===== config.mk =====
export PLATFORM = ihp-sg13g2
export DESIGN_NAME = fetch_unit
export DESIGN_NICKNAME = d
export VERILOG_FILES = /design/src/rtl/fetch_unit.sv
export SDC_FILE = /design/constraint.sdc
export NUM_CORES = 1
export LEC_CHECK = 0
export BUFFER_PORTS_ARGS = -buffer_cell sg13g2_buf_2
export CORE_ASPECT_RATIO = 0.6
export CORE_MARGIN = 25
export CORE_UTILIZATION = 45
export CTS_CLUSTER_SIZE = 5
export DETAILED_ROUTE_END_ITERATION = 12
export PLACE_DENSITY = 0.69
export SLEW_MARGIN = 0
export SYNTH_ARGS = -nofsm -noshare
export SYNTH_HDL_FRONTEND = slang
export SYNTH_SLANG_ARGS = --single-unit

===== constraint.sdc =====
create_clock -name clk -period 1.19 [get_ports clk]
set_input_delay 0.238 -clock clk [delete_from_list [all_inputs] [get_ports clk]]
set_output_delay 0.238 -clock clk [all_outputs]
set_load 0.02 [all_outputs]

===== src/rtl/fetch_unit.sv =====
// Instruction fetch stage: reads 16-bit instructions as two bytes over a req/ack
// memory port, buffers them in a 2-entry FIFO and hands them to decode with their PC.
module fetch_unit #(
  parameter int                    WIDTH_ADDR = 16,
  parameter int                    WIDTH_BYTE = 8,
  parameter logic [WIDTH_ADDR-1:0] RESET_PC   = '0,
  parameter logic [3:0]            HLT_OPC    = 4'h0
) (
  input  logic                    clk,
  input  logic                    rst_n,
  input  logic                    pc_load,
  input  logic [WIDTH_ADDR-1:0]   pc_in,
  output logic                    mem_req,
  output logic [WIDTH_ADDR-1:0]   mem_addr,
  input  logic                    mem_ack,
  input  logic [WIDTH_BYTE-1:0]   mem_rdata,
  output logic                    op_valid,
  input  logic                    op_ready,
  output logic [2*WIDTH_BYTE-1:0] op,
  output logic [WIDTH_ADDR-1:0]   op_pc,
  output logic                    halted
);

  localparam int WIDTH_OP = 2 * WIDTH_BYTE;

  typedef enum logic [1:0] {IDLE, LO, HI, DRAIN} state_t;

  typedef struct packed {
    logic [WIDTH_OP-1:0]   op;
    logic [WIDTH_ADDR-1:0] pc;
  } entry_t;

  state_t                  state_q, state_d;
  logic [WIDTH_ADDR-1:0]   fetch_pc_q, fetch_pc_d;
  logic [WIDTH_BYTE-1:0]   lo_q, lo_d;
  logic                    halted_d;
  logic                    mem_req_d;
  logic [WIDTH_ADDR-1:0]   mem_addr_d;
  logic                    head_valid_d;
  entry_t                  head_q, head_d;
  logic                    tail_valid_q, tail_valid_d;
  entry_t                  tail_q, tail_d;

  logic                    pop;
  logic                    xfer;
  logic                    push;
  logic                    room;
  entry_t                  push_entry;

  assign op    = head_q.op;
  assign op_pc = head_q.pc;

  // NOTE: every signal written here gets a default first, so no path leaves it
  // unassigned and no latch is inferred.
  always_comb begin
    state_d      = state_q;
    fetch_pc_d   = fetch_pc_q;
    lo_d         = lo_q;
    halted_d     = halted;
    mem_req_d    = mem_req;
    mem_addr_d   = mem_addr;
    head_valid_d = op_valid;
    head_d       = head_q;
    tail_valid_d = tail_valid_q;
    tail_d       = tail_q;

    pop        = op_valid && op_ready;
    xfer       = mem_req && mem_ack;
    push       = (state_q == HI) && xfer;
    push_entry = {mem_rdata, lo_q, fetch_pc_q};

    // FIFO: pop shifts the tail into the head, then a push fills the first free slot.
    if (pop) begin
      head_valid_d = tail_valid_q;
      head_d       = tail_q;
      tail_valid_d = 1'b0;
    end
    if (push) begin
      if (!head_valid_d) begin
        head_valid_d = 1'b1;
        head_d       = push_entry;
      end else begin
        tail_valid_d = 1'b1;
        tail_d       = push_entry;
      end
    end
    room = !(head_valid_d && tail_valid_d);

    case (state_q)
      IDLE: begin
        if (!halted && room) begin
          state_d    = LO;
          mem_req_d  = 1'b1;
          mem_addr_d = fetch_pc_q;
        end
      end
      LO: begin
        if (xfer) begin
          lo_d       = mem_rdata;
          mem_addr_d = fetch_pc_q + WIDTH_ADDR'(1);
          state_d    = HI;
        end
      end
      HI: begin
        if (xfer) begin
          fetch_pc_d = fetch_pc_q + WIDTH_ADDR'(2);
          if (mem_rdata[WIDTH_BYTE-1 -: 4] == HLT_OPC) begin
            halted_d  = 1'b1;
            mem_req_d = 1'b0;
            state_d   = IDLE;
          end else if (room) begin
            mem_addr_d = fetch_pc_d;
            state_d    = LO;
          end else begin
            mem_req_d = 1'b0;
            state_d   = IDLE;
          end
        end
      end
      DRAIN: begin
        // The stale byte is dropped; the real fetch starts at the redirected PC.
        if (xfer) begin
          mem_addr_d = fetch_pc_q;
          state_d    = LO;
        end
      end
      default: state_d = IDLE;
    endcase

    // A redirect overrides everything above, including a same-edge push.
    if (pc_load) begin
      head_valid_d = 1'b0;
      tail_valid_d = 1'b0;
      lo_d         = '0;
      halted_d     = 1'b0;
      fetch_pc_d   = pc_in;
      mem_req_d    = 1'b1;
      if (mem_req && !mem_ack) begin
        mem_addr_d = mem_addr;
        state_d    = DRAIN;
      end else begin
        mem_addr_d = pc_in;
        state_d    = LO;
      end
    end
  end

  // NOTE: state registers use non-blocking assignments so every flop samples
  // the pre-edge values regardless of statement order.
  always_ff @(posedge clk or negedge rst_n) begin
    if (!rst_n) begin
      state_q      <= IDLE;
      fetch_pc_q   <= RESET_PC;
      lo_q         <= '0;
      halted       <= 1'b0;
      mem_req      <= 1'b0;
      mem_addr     <= '0;
      op_valid     <= 1'b0;
      head_q       <= '0;
      tail_valid_q <= 1'b0;
      tail_q       <= '0;
    end else begin
      state_q      <= state_d;
      fetch_pc_q   <= fetch_pc_d;
      lo_q         <= lo_d;
      halted       <= halted_d;
      mem_req      <= mem_req_d;
      mem_addr     <= mem_addr_d;
      op_valid     <= head_valid_d;
      head_q       <= head_d;
      tail_valid_q <= tail_valid_d;
      tail_q       <= tail_d;
    end
  end

endmodule


===== ihp-sg13g2_excerpts/config.mk =====
# Some lines of ihp-sg13g2/config.mk
# A value set with ?= is a default, which the design's own settings replace.
export DONT_USE_CELLS += \
sg13g2_lgcp_1 \
sg13g2_sighold \
sg13g2_slgcp_1 \
sg13g2_dfrbp_2
export MIN_ROUTING_LAYER    ?= Metal2
export MAX_ROUTING_LAYER    ?= Metal5

===== ihp-sg13g2_excerpts/tech.lef =====
# Some lines of ihp-sg13g2/lef/sg13g2_tech.lef
LAYER Metal2
  TYPE ROUTING ;
  DIRECTION VERTICAL ;
  PITCH 0.48 ;
  WIDTH 0.20 ;
END Metal2
LAYER Metal3
  TYPE ROUTING ;
  DIRECTION HORIZONTAL ;
  PITCH 0.42 ;
  WIDTH 0.20 ;
END Metal3
LAYER Metal4
  TYPE ROUTING ;
  DIRECTION VERTICAL ;
  PITCH 0.48 ;
  WIDTH 0.20 ;
END Metal4
LAYER Metal5
  TYPE ROUTING ;
  DIRECTION HORIZONTAL ;
  PITCH 0.42 ;
  WIDTH 0.20 ;
END Metal5
# Some lines of ihp-sg13g2/lef/sg13g2_stdcell.lef
SITE CoreSite
  CLASS CORE ;
  SIZE 0.48 BY 3.78 ;
END CoreSite

===== ihp-sg13g2_excerpts/setRC.tcl =====
# Some lines of ihp-sg13g2/setRC.tcl
# kohm/um and pF/um, for estimates until the routed wires are extracted.
set_layer_rc -layer Metal2 -resistance 2.53519E-03 -capacitance 1.69121E-04
set_layer_rc -layer Metal3 -resistance 1.54329E-03 -capacitance 1.82832E-04
set_layer_rc -layer Metal4 -resistance 6.31424E-04 -capacitance 1.66454E-04
set_layer_rc -layer Metal5 -resistance 6.84051E-04 -capacitance 8.57431E-05
set_wire_rc -signal -resistance 2.07259E-03 -capacitance 1.73072E-04
set_wire_rc -clock -resistance 2.48603E-03 -capacitance 1.44812E-04

===== ihp-sg13g2_excerpts/cells.lib =====
/* Excerpt of the cell library that the flow read, with its values unchanged. Cells: for some kinds
   of gate, the type with the most instances after synthesis. It also covers part of the worst setup
   path after layout. Some of that path's arcs have their delay table, with only the index points
   near the path's slews and loads. Of an arc's conditions, only those that set its delay on the
   path are kept. Other cells, attributes and tables are omitted. */
/* ihp-sg13g2/lib/sg13g2_stdcell_typ_1p20V_25C.lib */
library (sg13g2_stdcell_typ_1p20V_25C) {
  delay_model : table_lookup;
  capacitive_load_unit (1,pf);
  leakage_power_unit : "1pW";
  time_unit : "1ns";
  voltage_unit : "1V";
  nom_temperature : 25;
  nom_voltage : 1.2;
  operating_conditions (sg13g2_stdcell_typ_1p20V_25C) {
    process : 1;
    temperature : 25;
    voltage : 1.2;
  }
  lu_table_template (TIMING_DELAY_7x7ds1) {
    variable_1 : input_net_transition;
    variable_2 : total_output_net_capacitance;
  }
  cell (sg13g2_a21oi_1) {
    area : 9.072;
    cell_leakage_power : 114.477;
    pin (Y) {
      direction : "output";
      function : "!((A1*A2)+B1)";
    }
    pin (A1) {
      direction : "input";
      capacitance : 0.00301392;
      rise_capacitance : 0.00298592;
      fall_capacitance : 0.00304192;
    }
    pin (A2) {
      direction : "input";
      capacitance : 0.00304949;
      rise_capacitance : 0.00309582;
      fall_capacitance : 0.00300316;
    }
    pin (B1) {
      direction : "input";
      capacitance : 0.00287829;
      rise_capacitance : 0.0029488;
      fall_capacitance : 0.00280779;
    }
  }
  cell (sg13g2_buf_2) {
    area : 9.072;
    pin (X) {
      direction : "output";
      function : "A";
      timing () {
        related_pin : "A";
        timing_sense : positive_unate;
        timing_type : combinational;
        cell_rise (TIMING_DELAY_7x7ds1) {
          index_1 ("0.0186, 0.0966, 0.174, 0.3294");
          index_2 ("0.001, 0.0468, 0.078");
          values ( \
            "0.0560683, 0.126202, 0.169967", \
            "0.0935084, 0.164723, 0.20844", \
            "0.117733, 0.190429, 0.234213", \
            "0.152792, 0.229717, 0.272788" \
          );
        }
      }
    }
    pin (A) {
      direction : "input";
      capacitance : 0.00261926;
      rise_capacitance : 0.002663;
      fall_capacitance : 0.00257552;
    }
  }
  cell (sg13g2_dfrbpq_1) {
    area : 48.9888;
    cell_leakage_power : 510.516;
    pin (Q) {
      direction : "output";
      function : "IQ";
    }
    pin (CLK) {
      direction : "input";
      capacitance : 0.00276968;
      rise_capacitance : 0.00296935;
      fall_capacitance : 0.00253673;
    }
    pin (D) {
      direction : "input";
      capacitance : 0.00141962;
      rise_capacitance : 0.00140953;
      fall_capacitance : 0.00142972;
    }
    pin (RESET_B) {
      direction : "input";
      capacitance : 0.00508666;
      rise_capacitance : 0.00509659;
      fall_capacitance : 0.00507838;
    }
    ff (IQ,IQN) {
      clear : "RESET_B'";
      clocked_on : "CLK";
      next_state : "D";
    }
  }
  cell (sg13g2_dfrbpq_2) {
    area : 50.8032;
    pin (Q) {
      direction : "output";
      function : "IQ";
      timing () {
        related_pin : "CLK";
        timing_sense : non_unate;
        timing_type : rising_edge;
        cell_rise (TIMING_DELAY_7x7ds1) {
          index_1 ("0.0186, 0.0966");
          index_2 ("0.001, 0.0468, 0.078");
          values ( \
            "0.167479, 0.239245, 0.282804", \
            "0.205028, 0.276785, 0.320311" \
          );
        }
      }
    }
    pin (CLK) {
      direction : "input";
      capacitance : 0.00277906;
      rise_capacitance : 0.00297907;
      fall_capacitance : 0.00254571;
    }
    pin (D) {
      direction : "input";
      capacitance : 0.00142328;
      rise_capacitance : 0.00141333;
      fall_capacitance : 0.00143324;
    }
    pin (RESET_B) {
      direction : "input";
      capacitance : 0.00513072;
      rise_capacitance : 0.00514108;
      fall_capacitance : 0.00512209;
    }
    ff (IQ,IQN) {
      clear : "RESET_B'";
      clocked_on : "CLK";
      next_state : "D";
    }
  }
  cell (sg13g2_mux2_1) {
    area : 18.144;
    cell_leakage_power : 246.339;
    pin (X) {
      direction : "output";
      function : "(!S*A0)+(S*A1)";
      timing () {
        related_pin : "S";
        timing_sense : positive_unate;
        timing_type : combinational;
        when : "(!A0 * A1)";
        cell_fall (TIMING_DELAY_7x7ds1) {
          index_1 ("0.0966, 0.174");
          index_2 ("0.001, 0.0234");
          values ( \
            "0.13872, 0.20482", \
            "0.160688, 0.228133" \
          );
        }
      }
    }
    pin (A0) {
      direction : "input";
      capacitance : 0.00278055;
      rise_capacitance : 0.00282301;
      fall_capacitance : 0.00273808;
    }
    pin (A1) {
      direction : "input";
      capacitance : 0.00288461;
      rise_capacitance : 0.0029269;
      fall_capacitance : 0.00284232;
    }
    pin (S) {
      direction : "input";
      capacitance : 0.00505031;
      rise_capacitance : 0.00509659;
      fall_capacitance : 0.00500403;
    }
  }
  cell (sg13g2_nand2_1) {
    area : 7.2576;
    cell_leakage_power : 81.2456;
    pin (Y) {
      direction : "output";
      function : "!(A*B)";
    }
    pin (A) {
      direction : "input";
      capacitance : 0.00288593;
      rise_capacitance : 0.00292764;
      fall_capacitance : 0.00284422;
    }
    pin (B) {
      direction : "input";
      capacitance : 0.00297812;
      rise_capacitance : 0.00309603;
      fall_capacitance : 0.0028602;
    }
  }
  cell (sg13g2_nand4_1) {
    area : 10.8864;
    pin (Y) {
      direction : "output";
      function : "!(A*B*C*D)";
      timing () {
        related_pin : "C";
        timing_sense : negative_unate;
        timing_type : combinational;
        cell_fall (TIMING_DELAY_7x7ds1) {
          index_1 ("0.0186, 0.0966");
          index_2 ("0.001, 0.0234, 0.039");
          values ( \
            "0.0791897, 0.257114, 0.379621", \
            "0.10484, 0.287102, 0.410026" \
          );
        }
      }
    }
    pin (A) {
      direction : "input";
      capacitance : 0.00287103;
      rise_capacitance : 0.00290247;
      fall_capacitance : 0.00283958;
    }
    pin (B) {
      direction : "input";
      capacitance : 0.00301034;
      rise_capacitance : 0.00310698;
      fall_capacitance : 0.00291369;
    }
    pin (C) {
      direction : "input";
      capacitance : 0.00302907;
      rise_capacitance : 0.00313842;
      fall_capacitance : 0.00291972;
    }
    pin (D) {
      direction : "input";
      capacitance : 0.00299934;
      rise_capacitance : 0.00312127;
      fall_capacitance : 0.00287742;
    }
  }
  cell (sg13g2_nor2_1) {
    area : 7.2576;
    cell_leakage_power : 82.9235;
    pin (Y) {
      direction : "output";
      function : "!(A+B)";
    }
    pin (A) {
      direction : "input";
      capacitance : 0.00304068;
      rise_capacitance : 0.00301218;
      fall_capacitance : 0.00306918;
    }
    pin (B) {
      direction : "input";
      capacitance : 0.00291906;
      rise_capacitance : 0.00299277;
      fall_capacitance : 0.00284534;
    }
  }
  cell (sg13g2_nor2_2) {
    area : 10.8864;
    pin (Y) {
      direction : "output";
      function : "!(A+B)";
      timing () {
        related_pin : "B";
        timing_sense : negative_unate;
        timing_type : combinational;
        cell_rise (TIMING_DELAY_7x7ds1) {
          index_1 ("0.0186, 0.0966");
          index_2 ("0.001, 0.0234");
          values ( \
            "0.0310609, 0.0993172", \
            "0.0515849, 0.133242" \
          );
        }
      }
    }
    pin (A) {
      direction : "input";
      capacitance : 0.00580332;
      rise_capacitance : 0.0057576;
      fall_capacitance : 0.00584904;
    }
    pin (B) {
      direction : "input";
      capacitance : 0.00560432;
      rise_capacitance : 0.00575112;
      fall_capacitance : 0.00545751;
    }
  }
}

Word-level counts from Yosys, hierarchy flattened
Cells that the tools add are included.
- register bits: 110
- latch bits: 0
- memory bits (writable): 0
- memory bits (read-only): 0
- input bits: 29
- output and inout bits: 51
- logic and storage cells: 92
- memories: 0
- add/sub/neg operators: 2
- multipliers: 0
- div/mod/pow operators: 0
- magnitude comparators: 0
- eq/ne operators: 11
- shift operators: 0
- muxes and demuxes: 44
- bitwise gates (word level): 0
- reduce and logical (&&, ||, !) cells: 23
- operators by type and width (operator ; number):
    two-way mux 16 bit ; 11
    two-way mux 32 bit ; 3
    one-hot mux 16 bit (4 select lines) ; 1
    two-way mux 8 bit ; 3
    two-way mux 1 bit ; 18
    inequality test 3 bit (second input constant) ; 6
    adder 16 x 1 -> 16 bit (second input constant) ; 1
    adder 16 x 2 -> 16 bit (second input constant) ; 1
    two-way mux 2 bit ; 6
    one-hot mux 2 bit (4 select lines) ; 1
    AND reduction 4 bit ; 2
    nonzero test 2 bit ; 4
    AND reduction 7 bit ; 1
    logical AND 1 bit ; 6
    AND reduction 2 bit ; 3
    == test 2 bit (second input constant) ; 2
    logical NOT 4 bit ; 1
    inequality test 4 x 2 -> 1 bit (second input constant) ; 1
    logical NOT 1 bit ; 3
    AND reduction 3 bit ; 1
    nonzero test 3 bit ; 1
    == test 2 x 1 -> 1 bit (second input constant) ; 1
    logical NOT 2 bit ; 1
    inequality test 2 bit (second input constant) ; 1
    one-hot mux 1 bit (2 select lines) ; 1

Longest topological paths before layout
- depth after elaboration: 10
- mapped depth: 10
- depth with buffers taken out: 5

Worst setup path before layout
Ideal clock, no wire load.
- kind: register to register
- from: register fetch_pc_q[10]
- to: register mem_addr[15]
- library setup time: 128 ps
- arrival: 1137 ps
- required time: 1062 ps
- slack: -75 ps
- cell stages (with the launch flop): 9
- buffers on the path: 3
- period minus slack after synthesis: 1265 ps
- cell sequence: dfrbpq_1 -> buf_1 -> and4_1 -> buf_4 -> and4_1 -> buf_1 -> nand4_1 -> mux2_1 -> o21ai_1
- cells in the longest elaborated chain, start to end: 6
- elaborated cells between the ends (all ways): 8
- those cells by class: add/sub (2); mux (6)
- ends and longest elaborated chain (what ; line ; RTL):
    from (decl) ; 34 ; logic [WIDTH_ADDR-1:0] fetch_pc_q, fetch_pc_d;
    from (signal assigned) ; 164 ; fetch_pc_q <= fetch_pc_d;
    adder 16 x 2 -> 16 bit ; 106 ; fetch_pc_d = fetch_pc_q + WIDTH_ADDR'(2);
    two-way mux 16 bit ; 111 ; end else if (room) begin
    two-way mux 16 bit ; 107 ; if (mem_rdata[WIDTH_BYTE-1 -: 4] == HLT_OPC) begin
    two-way mux 16 bit ; 105 ; if (xfer) begin
    one-hot mux 16 bit (4 select lines) * ; 89 ; case (state_q)
    two-way mux 16 bit * ; 131 ; if (pc_load) begin
    to (signal assigned) ; 168 ; mem_addr <= mem_addr_d;
    to (decl) ; 14 ; output logic [WIDTH_ADDR-1:0] mem_addr,
Every way passes the cells marked *; elsewhere a longest branch is shown, timed or not. The select of a mux whose other input is x is not followed.
A chain may end at the register's enable or synchronous reset.

Final worst setup path
- from: register fetch_pc_q[1]
- to: register mem_addr[15]
The elaborated chain is that of the path after synthesis.

Use of the excerpt's cells after synthesis
- cells by type (cell ; number ; total area (sq um)):
    dfrbpq_1 ; 110 ; 5388.8
    a21oi_1 ; 85 ; 771.1
    mux2_1 ; 56 ; 1016.1
    nor2_1 ; 43 ; 312.1
    nand2_1 ; 41 ; 297.6
    buf_2 ; 10 ; 90.7
    nand4_1 ; 4 ; 43.5
    other types (26) ; 202 ; 2128.3
    all cells ; 551 ; 10048.1

Slew, load and delay along the final worst setup path
Extracted parasitics: loads include the wires, and delays are computed at the effective capacitance, not at the whole load.
- kind: register to register
- clock arrival at the launching flip-flop: 0.2908 ns
- arcs (cell ; timing arc ; edge in and out ; input wire delay (ns) ; input slew (ns) ; fanout ; load (pF) ; cell delay (ns) ; arrival at the output (ns)):
    dfrbpq_2 ; CLK->Q ; rise->rise ; 0.0000 ; 0.0303 ; 2 ; 0.0086 ; 0.1850 ; 0.4757
    nand4_1 ; D->Y ; rise->fall ; 0.0001 ; 0.0323 ; 1 ; 0.0071 ; 0.1358 ; 0.6116
    buf_2 ; A->X ; fall->fall ; 0.0001 ; 0.1122 ; 4 ; 0.0251 ; 0.1350 ; 0.7467
    nor2_2 ; B->Y ; fall->rise ; 0.0007 ; 0.0522 ; 2 ; 0.0221 ; 0.1095 ; 0.8568
    buf_2 ; A->X ; rise->rise ; 0.0005 ; 0.1125 ; 5 ; 0.0254 ; 0.1364 ; 0.9937
    nand4_1 ; C->Y ; rise->fall ; 0.0004 ; 0.0634 ; 1 ; 0.0061 ; 0.1350 ; 1.1291
    mux2_1 ; S->X ; fall->fall ; 0.0000 ; 0.1072 ; 1 ; 0.0092 ; 0.1659 ; 1.2951
    o21ai_1 ; A1->Y ; fall->rise ; 0.0002 ; 0.0515 ; 1 ; 0.0045 ; 0.1033 ; 1.3986
- arrival: 1.3986 ns
- required time: 1.3501 ns
- slack: -0.0485 ns

==> run_results.csv <==
group,metric,value,unit
run_status,status,"finished, violations left",
run_status,violations,"fanout limit, setup timing",
synthesis,synth_area,10000,um2
worst_setup_path,cp.arrival,1400,ps
sta,layout_setup_ws,-48.5,ps
routing,viasPerCell,6.03,
floorplanning,nWellTaps,0,
floorplanning,placementRows,30,
worst_setup_path,worstReg2RegEnd,"mem_addr[15]$_DFFE_PN0P_",
clocking,cts_root_buffer,"buf_8",
floorplanning,dieArea,40300,um2
worst_setup_path,r2r_setup_slack,-50,ps
sta,hold_viol_final,0,
routing,drt-total-wl,21400,um
sta,period_needed,1240,ps
global_route,grt_usage,0.0707,
synthesis,synth_warnings,1,
routing,wire_per_inst,28.9,um
sta,worst_pin_slew,237,ps
sta,fin_crit_sh,1.04,
clocking,cts.clk_slew.worst_paths,30,ps
global_route,grt_antenna_before_repair,0,
sta,hold_slack,120,ps
cells_and_area,fillers,1166,
sta,setup_violations,12,
sta,slew_violations,0,
routing,drc,0,
min_path,worstHoldEndpoint,"fetch_pc_q[14]$_DFFE_PN0P_",
global_route,grt_pass1_vias,4850,
routing,drtIter0Drc,169,
global_route,grt_max_degree,17,
floorplanning,start_util,0.461,
cells_and_area,syn_to_final_growth,23.3,%
power,power,11.0,mW
global_route,grt_pass1_wl,33200,um
synthesis,muxShareOfSynthArea,0.103,
clocking,cts.path.max_buffers,2,
synthesis,yosysUniqueCellTypes,33,
clocking,h-tree-depth,4,
global_route,grt_overflow_total,0,
floorplanning,die_h,166,um
min_path,min_path_cells,3,
worst_setup_path,crit_type,"reg -> reg",
cells_and_area,drive_gt1_frac,0.236,
synthesis,yosysMostFrequentCell,"dfrbpq_1",
floorplanning,die_x,243,um
place,dp_hpwl,16900,um
min_path,hold_path.class,"in -> reg",
routing,ant_nets,0,
place,place_ws,-155,ps
synthesis,synth-simple-area-share,0.157,
cells_and_area,diodes,0,
clocking,cts.sinks,110,
clocking,cts_buffers,17,
place,portBuffers,79,
sta,max_freq,807,MHz
synthesis,synth_comb_area_leader,"simple AND/OR/NAND/NOR gates",
synthesis,ys_seq_area_frac,0.536,
worst_setup_path,critPathRequiredTime,1350,ps
cells_and_area,num-nets-final,754,
floorplanning,fp.coreArea,21800,um2
flow_run,drv_cap,0,
synthesis,yosysTopAreaCell,"dfrbpq_1",
synthesis,ys_ff_latch,110,
clocking,cts_tree,"built",
place,routabilityCongestion,0.506,
synthesis,synth_compound_area_frac,0.113,
worst_setup_path,r2r_start,"fetch_pc_q[1]$_DFFE_PN0P_",
floorplanning,boundaryPins,80,
worst_setup_path,reg2reg_depth,7,
synthesis,synth_cells,551,
synthesis,postSynthAreaPerCell,18.2,um2
synthesis,synth_top_area_share,0.536,
sta,maxSlewHeadroom,0.906,
routing,first_pass_iters,4,
worst_setup_path,crit_path_end_kind,"flop",
clocking,insertion_delay,300,ps
power,power_density,887,nW/um2
sta,drv_fanout,1,
synthesis,synth_common_cells,"dfrbpq_1 (110), a21oi_1 (85), mux2_1 (56)",
routing,vias,4450,
min_path,worstHoldStart,"pc_in[14]",
synthesis,ys.flop_type,"dfrbpq_1",
worst_setup_path,critPathMaxFanout,5,
synthesis,synth_xor_area_frac,0.0303,
synthesis,ys_top_cells_by_area,"dfrbpq_1 (54%), mux2_1 (10%), a21oi_1 (7.7%)",
worst_setup_path,worst_setup_path_start_kind,"flop",
synthesis,synth_fp_nets,580,
sta,rsz0062_at_grt,"true",
sta,skew,8.08,ps
power,peakVddDrop,0.0247,V
power,static-leakage-power,673,nW
report_power, final:
group | switching [mW] | internal [mW] | total (mW)
Clock | 1.07 | 2.14 | 3.21
Sequential | 0.234 | 5.81 | 6.05
Combinational | 0.955 | 0.776 | 1.73
final cells by class:
class,count,area [um2],share of cell area
Multi-Input combinational cell,379,4120,0.333
Clock inverter,2,10.9,0.000879
Sequential cell,110,5400,0.436
Timing Repair Buffer,207,1950,0.158
Clock buffer,30,844,0.0681
Inverter,10,54.4,0.00439
cell usage in the layout (no fill, tap or decap), types with 3 or more instances in the layout:
master / instances
a21o_1: 4
dfrbpq_2: 7
xor2_1: 10
dfrbpq_1: 103
nand4_1: 4
and2_1: 37
buf_1: 90
nand2b_1: 8
nor3_2: 3
inv_1: 12
a221oi_1: 7
nand2_2: 8
nor2_1: 41
or2_1: 4
nor2b_1: 9
nor3_1: 4
nand3_1: 11
xnor2_1: 11
a21oi_1: 84
and4_1: 7
o21ai_1: 21
buf_2: 107
buf_16: 16
nand2_1: 34
mux2_1: 56
buf_8: 11
buf_4: 13
flip-flops by register name, indices dropped and copies added (netlist names):
name and cells:
tail_q 32, fetch_pc_q 16, mem_addr 16, op 16, op_pc 16, lo_q 8, state_q 2, halted 1
mem_req 1, op_valid 1, tail_valid_q 1
per-layer routing:
layer,vias up,wire (um),track usage
Metal5,-,0,0
Metal3,78,10700,0.128
Metal2,2056,10200,0.156
Metal4,0,469,0.000426
Metal1,2316,-,-
logic make-up (layout without fill, tap and decap cells):
| group | after synthesis | in the layout |
|---|---|---|
| xor+xnor | 21 | 21 |
| flops | 110 | 110 |
| simple gates | 182 | 182 |
| mux | 57 | 57 |
| compound gates | 119 | 119 |
| buf+inv | 62 | 249 |
what timing repair did:
action / CTS / global route
gates resized for setup: 7 / 31
gates cloned: 0 / 0
hold buffers: 0 / 0
setup buffers: 5 / 5
setup endpoints to repair: 12 / 59
pin swaps: 2 / 12
how the worst max path moves through the flow:
stage                                       to                      start  cells past startpoint
floorplan           fetch_pc_q[13]$_DFFE_PN0P_  fetch_pc_q[1]$_DFFE_PN0P_                      6
global placement       mem_addr[2]$_DFFE_PN0P_               mem_rdata[6]                      8
detailed placement    mem_addr[13]$_DFFE_PN0P_               mem_rdata[6]                      8
CTS                   mem_addr[10]$_DFFE_PN0P_  fetch_pc_q[3]$_DFFE_PN0P_                      7
global route          mem_addr[10]$_DFFE_PN0P_  fetch_pc_q[3]$_DFFE_PN0P_                      7
finish                mem_addr[15]$_DFFE_PN0P_  fetch_pc_q[1]$_DFFE_PN0P_                      7
critical path, stage by stage, from the launching register on:
cell and delay (ps):
dfrbpq_2 180, nand4_1 140, buf_2 130, nor2_2 110, buf_2 140, nand4_1 140, mux2_1 170, o21ai_1 100
per-stage QoR:
step	cell area, um2	std cells	util	setup TNS, ps
2_1_floorplan	10100	551	-	-65.9
3_3_place_gp	11300	696	0.518	-1060
3_5_place_dp	11300	696	0.518	-1700
4_1_cts	12200	733	0.561	-84.1
5_1_grt	12400	738	0.569	-1820
6_report	12400	738	0.569	-259
Power figures use the tool's default switching activity.
